`config.mk`:
```
export PLATFORM = asap7
export DESIGN_NAME = wrt_ptr_full_ctrl
export DESIGN_NICKNAME = d
export VERILOG_FILES = /design/src/rtl/wrt_ptr_full_ctrl.sv
export SDC_FILE = /design/constraint.sdc
export NUM_CORES = 1
export LEC_CHECK = 0
export BUFFER_PORTS_ARGS = -buffer_cell BUFx2_ASAP7_75t_R
export CORE_ASPECT_RATIO = 1.75
export CORE_MARGIN = 1
export CORE_UTILIZATION = 40
export CORNER = WC
export CTS_BUF_LIST = BUFx4_ASAP7_75t_R
export DETAILED_ROUTE_END_ITERATION = 8
export PLACE_DENSITY = 0.58
export SLEW_MARGIN = 20
export SYNTH_ARGS = -nofsm -noshare
export SYNTH_HDL_FRONTEND = slang
export SYNTH_SLANG_ARGS = --single-unit
```
`constraint.sdc`:
```
# times in ps, capacitances in fF
create_clock -name wrt_clk -period 990 [get_ports wrt_clk]
set_clock_uncertainty 5 [all_clocks]
set_input_delay 198 -clock wrt_clk [delete_from_list [all_inputs] [get_ports wrt_clk]]
set_output_delay 198 -clock wrt_clk [all_outputs]
set_load 1 [all_outputs]
```
`src/rtl/wrt_ptr_full_ctrl.sv`:
```
// Write-side pointer and full-flag controller for an asynchronous FIFO.
// Keeps the binary write counter and its Gray image, synchronises the
// Gray read pointer into the write clock domain, and derives registered
// full / almost_full / level flags together with a sticky overflow flag.
module wrt_ptr_full_ctrl #(
   parameter int unsigned ADDR_SIZE    = 4,
   parameter int unsigned AFULL_THRESH = 14
) (
   input  logic                 wrt_clk,
   input  logic                 wrt_rst,
   input  logic                 wrt_en,
   input  logic [ADDR_SIZE:0]   rd_ptr,
   output logic [ADDR_SIZE:0]   wrt_ptr,
   output logic [ADDR_SIZE-1:0] wrt_addr,
   output logic                 wrt_accept,
   output logic                 full,
   output logic                 almost_full,
   output logic [ADDR_SIZE:0]   wrt_level,
   output logic                 wrt_ovf
);

   localparam int unsigned PW = ADDR_SIZE + 1;
   localparam logic [ADDR_SIZE:0] AFULL_LVL = PW'(AFULL_THRESH);

   // Read-pointer synchroniser stages
   logic [ADDR_SIZE:0] rq1_q;
   logic [ADDR_SIZE:0] rq2_q;

   // Write counter (binary) and its registered Gray image
   logic [ADDR_SIZE:0] wbin_q;
   logic [ADDR_SIZE:0] wbin_d;
   logic [ADDR_SIZE:0] wgray_q;
   logic [ADDR_SIZE:0] wgray_d;

   // Flag and level state
   logic [ADDR_SIZE:0] level_q;
   logic [ADDR_SIZE:0] level_d;
   logic               full_q;
   logic               full_d;
   logic               afull_q;
   logic               afull_d;
   logic               ovf_q;
   logic               ovf_d;

   // Derived values from the synchronised read pointer
   logic [ADDR_SIZE:0] rbin_sync;
   logic [ADDR_SIZE:0] full_cmp;

   // Accept decision uses the registered full flag; reset blocks all writes
   always_comb begin
      wrt_accept = wrt_en & ~full_q & ~wrt_rst;
   end

   // Next write count and its Gray code
   always_comb begin
      wbin_d  = wbin_q + PW'(wrt_accept);
      wgray_d = (wbin_d >> 1) ^ wbin_d;
   end

   // Gray-to-binary of the synchronised read pointer: bit i is the XOR of
   // all Gray bits from the MSB down to i
   always_comb begin
      rbin_sync = '0;
      for (int unsigned i = 0; i < PW; i++) begin
         rbin_sync[i] = ^(rq2_q >> i);
      end
   end

   // Full pattern: write Gray equals read Gray with the two MSBs inverted
   always_comb begin
      full_cmp = {~rq2_q[ADDR_SIZE:ADDR_SIZE-1], rq2_q[ADDR_SIZE-2:0]};
      full_d   = (wgray_d == full_cmp);
      level_d  = wbin_d - rbin_sync;
      afull_d  = (level_d >= AFULL_LVL);
      ovf_d    = ovf_q | (wrt_en & full_q);
   end

   // Two-flop synchroniser for the read pointer, no logic ahead of rq1
   always_ff @(posedge wrt_clk) begin
      if (wrt_rst) begin
         rq1_q <= '0;
         rq2_q <= '0;
      end else begin
         rq1_q <= rd_ptr;
         rq2_q <= rq1_q;
      end
   end

   // Write pointer registers; unchanged when no write is accepted
   always_ff @(posedge wrt_clk) begin
      if (wrt_rst) begin
         wbin_q  <= '0;
         wgray_q <= '0;
      end else begin
         wbin_q  <= wbin_d;
         wgray_q <= wgray_d;
      end
   end

   // Registered flags and conservative fill level
   always_ff @(posedge wrt_clk) begin
      if (wrt_rst) begin
         full_q  <= 1'b0;
         afull_q <= 1'b0;
         level_q <= '0;
         ovf_q   <= 1'b0;
      end else begin
         full_q  <= full_d;
         afull_q <= afull_d;
         level_q <= level_d;
         ovf_q   <= ovf_d;
      end
   end

   assign wrt_ptr     = wgray_q;
   assign wrt_addr    = wbin_q[ADDR_SIZE-1:0];
   assign full        = full_q;
   assign almost_full = afull_q;
   assign wrt_level   = level_q;
   assign wrt_ovf     = ovf_q;

endmodule

```
==> results of run 1 <==
critical path, delay by kind of cell, from the launching register on:
family	cells	cell delay (ps)
XOR/XNOR	5	274
AND/OR/NAND/NOR	2	103
AO/OA/AOI/OAI	3	127
flip-flops	1	94
adder cells (fa/ha/maj)	1	87
buffers and inverters	1	42
stage by stage:
stage | cell area [um^2] | utilization
final | 22.98 | 0.4975
after global routing | 22.98 | 0.4975
after CTS | 22.98 | 0.4975
after detailed placement | 22.57 | 0.4886
after global placement | 22.57 | 0.4886
after floorplan | 19.27 | -
where the power goes:
part	total, mW	switching [mW]	internal [mW]
clock	0.0127	0.00702	0.00570
sequential	0.0283	0.000765	0.0275
combinational	0.0129	0.00603	0.00667
layout make-up:
type                    instances  area, um^2  share of cell area
multi-input cells              88       10.05              0.4372
repair buffers                 26       1.895             0.08249
flip-flops and latches         27       7.873              0.3426
well taps                      66       1.925             0.08376
clock buffers                   4      0.4082             0.01777
inverters                      19      0.8311             0.03617
kinds of logic after synthesis:
| group | Yosys count |
|---|---|
| fa+ha+maj | 2 |
| simple gates | 55 |
| xor+xnor | 19 |
| flops | 27 |
| buf+inv | 24 |
| compound gates | 12 |
sequential cells by signal, indices dropped and copies added, names as in the netlist:
signal and flops:
wrt_ptr 4, wrt_level 5, rq2_q 5, wbin_q 5, rq1_q 5, wrt_ovf 1
full 1, almost_full 1
placed cells by master (no fill, tap or decap):
cell / Yosys / routed
AO32x1: 1 / 1
BUFx4: 0 / 4
XOR2x2: 5 / 5
AOI21x1: 2 / 2
INVx1: 19 / 19
NAND2x1: 9 / 9
OA211x2: 1 / 1
OR5x1: 1 / 1
OR3x1: 4 / 4
OR4x1: 3 / 3
DFFHQNx1: 27 / 27
AND4x1: 1 / 1
OAI22x1: 1 / 1
XNOR2x1: 2 / 2
AO31x2: 2 / 2
AO21x1: 4 / 4
XNOR2x2: 12 / 12
NOR2x1: 16 / 16
AO211x2: 1 / 1
FAx1: 2 / 2
OR2x2: 3 / 3
AND2x2: 13 / 13
BUFx2: 2 / 26
AND3x1: 5 / 5
metal layers:
layer	routed length [um]	up-vias	GRT usage
M1	-	473	-
M2	89	578	0.07361
M3	172	51	0.1162
M4	26	16	0.02164
M5	14	0	0.02339
M6	0	0	0
M7	0	-	0
worst max path at each step:
stage,start,endpoint,slack (ps),depth (start not counted)
5_1_grt,wrt_rst,almost_full,209,13
4_1_cts,wrt_rst,almost_full,234,13
6_report,rq2_q[3],almost_full,236,12
2_1_floorplan,wrt_rst,almost_full,224,14
3_3_place_gp,wrt_rst,almost_full,159,11
3_5_place_dp,wrt_rst,almost_full,151,13
==> metrics.md, run 1 <==
| Metric | Value |
|---|---|
| Area leader, netlist | DFFHQNx1 |
| First-pass GRT wire length | 491 um |
| Seq/Total Area, Yosys | 0.4085 |
| Netlist cell types | 25 |
| Area grow syn2layout | 19.21% |
| Reg clk slew, reported paths | 40 ps |
| Max-cap violations | 0 |
| Cells after Synth | 139 |
| Setup crit end kind | register |
| Max-slew headroom | 0.4722 |
| Final Cycle Share | 0.7620 |
| Largest family of logic cells by synthesized area | simple AND/OR/NAND/NOR gates |
| Critical-path cell list | XOR2x2, XNOR2x2, XOR2x2, XNOR2x1, OR2x2, FAx1, INVx1, OR4x1, AO32x1, OA211x2, XNOR2x1, OAI22x1 |
| Final setup vio count | 0 |
| Die Span X | 7.247 um |
| CP required | 1041 ps |
| Top post-synthesis cells by area | DFFHQNx1 41%, XNOR2x2 10%, NOR2x1 7.3% |
| Post-CTS Setup Repair Bufs | 0 |
| Hold Path Sink | rq2_q[2] |
| Pre-antenna DRT Iters | 2 |
| Diodes inserted | 0 |
| Cts hold-fix bufs | 0 |
| Hold Path Depth | 1 |
| Tmin final | 754.4 ps |
| Worst-skew pair later-pin latency | 77 ps |
| Xor/xnor share of the synthesized area | 0.1596 |
| # clock sinks | 27 |
| Hold_sp | rq1_q[2] |
| Worst EP arrival | 805 ps |
| PnR Total Power | 0.05396 mW |
| Largest net degree at the start of global routing | 18 |
| Ys flop type | DFFHQNx1 |
| Drt wl/cell | 1.317 um |
| Crit path max fanout | 5 |
| NumNets Final | 175 |
| Most common cell in the netlist | DFFHQNx1 |
| Vias | 1118 |
| Mapped Area | 19.28 um^2 |
| HPWL Detailed | 243.5 um |
| Port buffer count | 25 |
| Routed Antenna Nets | 0 |
| Fraction of registers with async set/reset | 0 |
| Syn nets | 149 |
| Tot GR Track Use | 0.04900 |
| Overall routed net length | 303 um |
| Final Hold Viols | 0 |
| DRC violations left | 0 |
| PostCTS Resize Cnt | 0 |
| Ratio of cells with drive above 1 in the final layout | 0.4085 |
| Final setup margin | 235.6 ps |
| DRT iter0 DRCs | 5 |
| Filler Cells Inserted | 256 |
| CTS max path bufs | 2 |
| Synth warn | 1 |
| R2r endpoint | almost_full |
| Die Area | 81.04 um^2 |
| Path depth of the worst reg2reg path | 12 |
| CTS buffer count | 3 |
| Hold Path Class | register to register |
| R2r setup slk | 236 ps |
| Crit path largest cell delay | 94 ps |
| Total grt overflow | 0 |
| Setup WS pre-CTS | 151.1 ps |
| Die Span Y | 11.18 um |
| Final slew viol count | 0 |
| Synth Area per Inst | 0.1387 um^2 |
| Placed Instances | 226 |
| Site Rows | 33 |
| Fin Hold WS | 67.25 ps |
| RR Startpoint | rq2_q[3] |
| RSZ-0062 raised after global routing | no |
| Peak VDD IR | 0.9221 mV |
| Layout Cells excl Fill | 230 |
| CTS tree | built |
| Simple-gate area share of the yosys netlist | 0.2542 |
| Starting density of the core | 0.4173 |
| RePlAce Congestion | 0.5376 |
| Compound-cell area share of the yosys netlist | 0.08623 |
| Core area | 46.19 um^2 |
| Pwr Density | 2348 nW/um^2 |
| H-tree levels | 1 |
| Root Driver | BUFx4 |
| Max stage delay cell, worst path | DFFHQNx1 |
| IO Count | 26 |
| Via density | 4.861 |
| Leakage | 258.3 nW |
| Fin Setup TNS | 0 ps |
| Worst-Margin Slew | 168.9 ps |
| Top-area cell type share of the netlist area | 0.4085 |
| Synth top cells by count | 27 x DFFHQNx1, 19 x INVx1, 16 x NOR2x1 |
| Crit Path Class | register to register |
| Run status | completed |
| Post-synthesis register bit count | 27 |
| Post-synthesis adder-cell area fraction | 0.02118 |
| Vias in the first global route | 1175 |
| F_max | 1.326 GHz |
| Worst setup SP type | register |
No activity file was read; power rests on OpenSTA's default activity.
==> run 2, diff against run 1 <==
- clock period: 990 -> 750 ps (I/O delays scaled with it)
==> run 2 against run 1 <==
Effect of this change:
- via count grew 3.1%
- non-clock buffer count up 4
- maximum frequency is 5.1% higher
- register-to-register slack worse by 200 ps
- worst hold slack worse by 1.4 ps
- clock-buffer cell count stayed put
- global-route usage up 0.33 points
- setup slack lost 200 ps
==> metrics.md, run 2 (synthesis results as in run 1) <==
| Metric | Value |
|---|---|
| F_max | 1.393 GHz |
| Max-cap violations | 0 |
| CTS tree | built |
| Worst-skew pair later-pin latency | 80 ps |
| Hold Path Depth | 1 |
| Pint | 0.05296 mW |
| Core area | 46.19 um^2 |
| Setup crit end kind | register |
| RR Startpoint | rq2_q[3] |
| PostCTS Resize Cnt | 0 |
| Leading cell types in the layout, fill and taps excluded | 30 x BUFx2, 27 x DFFHQNx1, 19 x INVx1, 16 x NOR2x1, 13 x AND2x2 |
| Final Cycle Share | 0.9575 |
| Pwr Density | 3102 nW/um^2 |
| Final core utilization | 0.5038 |
| Run status | completed |
| IO Count | 26 |
| Overall routed net length | 314 um |
| Worst setup SP type | register |
| Pre-antenna DRT Iters | 2 |
| Gate power share | 0.242 |
| Peak VDD IR | 1.529 mV |
| Hold Path Class | register to register |
| CP required | 803 ps |
| Cts hold-fix bufs | 0 |
| Tot GR Track Use | 0.05225 |
| Worst-Margin Slew | 112.5 ps |
| Leakage | 263.0 nW |
| H-tree levels | 1 |
| First-pass GRT wire length | 532 um |
| Post-DP Area | 22.86 um^2 |
| CTS max path bufs | 2 |
| Sequential share of power | 0.517 |
| Commonest non-fill, non-tap cell in the layout | BUFx2 |
| Via density | 4.927 |
| Clk pwr share | 0.241 |
| Top routing layer in use | M5 |
| Path depth of the worst reg2reg path | 13 |
| Port buffer count | 25 |
| Ratio of cells with drive above 1 in the final layout | 0.4226 |
| R2r setup slk | 32 ps |
| Post-CTS Setup Repair Bufs | 0 |
| Die Span Y | 11.18 um |
| Total grt overflow | 0 |
| Routed Antenna Nets | 0 |
| Hold Path Sink | rq2_q[0] |
| Final slew viol count | 0 |
| Fin Setup TNS | 0 ps |
| WL M3 | 170 um |
| Vias | 1153 |
| RSZ-0062 raised after global routing | no |
| RePlAce Congestion | 0.5520 |
| Reg clk slew, reported paths | 44 ps |
| DR WL M4 | 28 um |
| Crit path max fanout | 5 |
| DRT M2 WL | 103 um |
| Final setup vio count | 0 |
| Crit Path Class | register to register |
| Vias in the first global route | 1228 |
| Drt wl/cell | 1.342 um |
| Root Driver | BUFx4 |
| Sw frac | 0.2628 |
| DRT iter0 DRCs | 27 |
| Site Rows | 33 |
| Switch Pwr | 0.01897 mW |
| Worst EP arrival | 771 ps |
| NumNets Final | 179 |
| Max-slew headroom | 0.6486 |
| Area grow syn2layout | 20.72% |
| Die Span X | 7.247 um |
| HPWL Detailed | 255.7 um |
| R2r endpoint | almost_full |
| DRC violations left | 0 |
| # clock sinks | 27 |
| Hold_sp | rq1_q[0] |
| Final Hold Viols | 0 |
| Starting density of the core | 0.4173 |
| Diodes inserted | 0 |
| Filler Cells Inserted | 278 |
| Largest net degree at the start of global routing | 15 |
| Die Area | 81.04 um^2 |
| Post-layout instance area | 23.27 um^2 |
| CTS buffer count | 3 |
| Tmin final | 718.1 ps |
==> run 2: cell count changes in the layout (fill, tap and decap cells not counted) <==
| cell | delta |
|---|---|
| BUFx2 | +4 |
==> run 2: layer usage <==
| layer | vias up | track usage |
|---|---|---|
| M1 | 482 | - |
| M2 | 595 | 0.09540 |
| M3 | 61 | 0.1147 |
| M4 | 15 | 0.02058 |
| M5 | 0 | 0.02186 |
| M6 | 0 | 0 |
| M7 | - | 0 |
==> run 2: area by class of cell <==
class	instances	area (um^2)	area share
clock buffers	4	0.4082	0.01754
inverters	19	0.8311	0.03571
multi-input cells	88	10.05	0.4317
flip-flops and latches	27	7.873	0.3383
well taps	66	1.925	0.08271
repair buffers	30	2.187	0.09398
==> run 2: worst max-delay path, stage by stage, from the launching register on <==
cell,delay [ps]
DFFHQNx1,94
XOR2x2,75
XNOR2x2,69
XOR2x2,53
XNOR2x1,38
OR2x2,46
FAx1,49
BUFx2,56
NAND2x1,16
AO21x1,34
AO32x1,40
OA211x2,59
XNOR2x1,39
OAI22x1,23
==> run 2: stage by stage <==
stage / instances / total power, mW / worst slack [ps] / hold WS, ps
floorplan: 139 / 0.05308 / 11.13 / 66.70
finish: 234 / 0.07219 / 31.89 / 65.87
CTS: 234 / 0.07255 / 32.47 / 67.01
global route: 234 / 0.07449 / 11.30 / 71.09
detailed placement: 230 / 0.05643 / 36.46 / 67.10
global placement: 230 / 0.05626 / 46.99 / 66.17
==> run 2: power groups by stage <==
stage	clock, mW	sequential [mW]	combinational, mW
final	0.0174	0.0374	0.0175
after global routing	0.0186	0.0375	0.0184
after CTS	0.0175	0.0374	0.0177
after detailed placement	0	0.0388	0.0176
after global placement	0	0.0388	0.0175
after floorplan	0	0.0386	0.0145
==> run 2: how the worst max path moves through the flow <==
stage | start | endpoint | slack, ps | depth (start not counted)
after floorplan | rq2_q[3] | almost_full | 11 | 13
after global placement | rq2_q[3] | almost_full | 47 | 13
after detailed placement | rq2_q[3] | almost_full | 36 | 13
after CTS | rq2_q[3] | almost_full | 32 | 13
after global routing | rq2_q[3] | almost_full | 11 | 13
final | rq2_q[3] | almost_full | 32 | 13
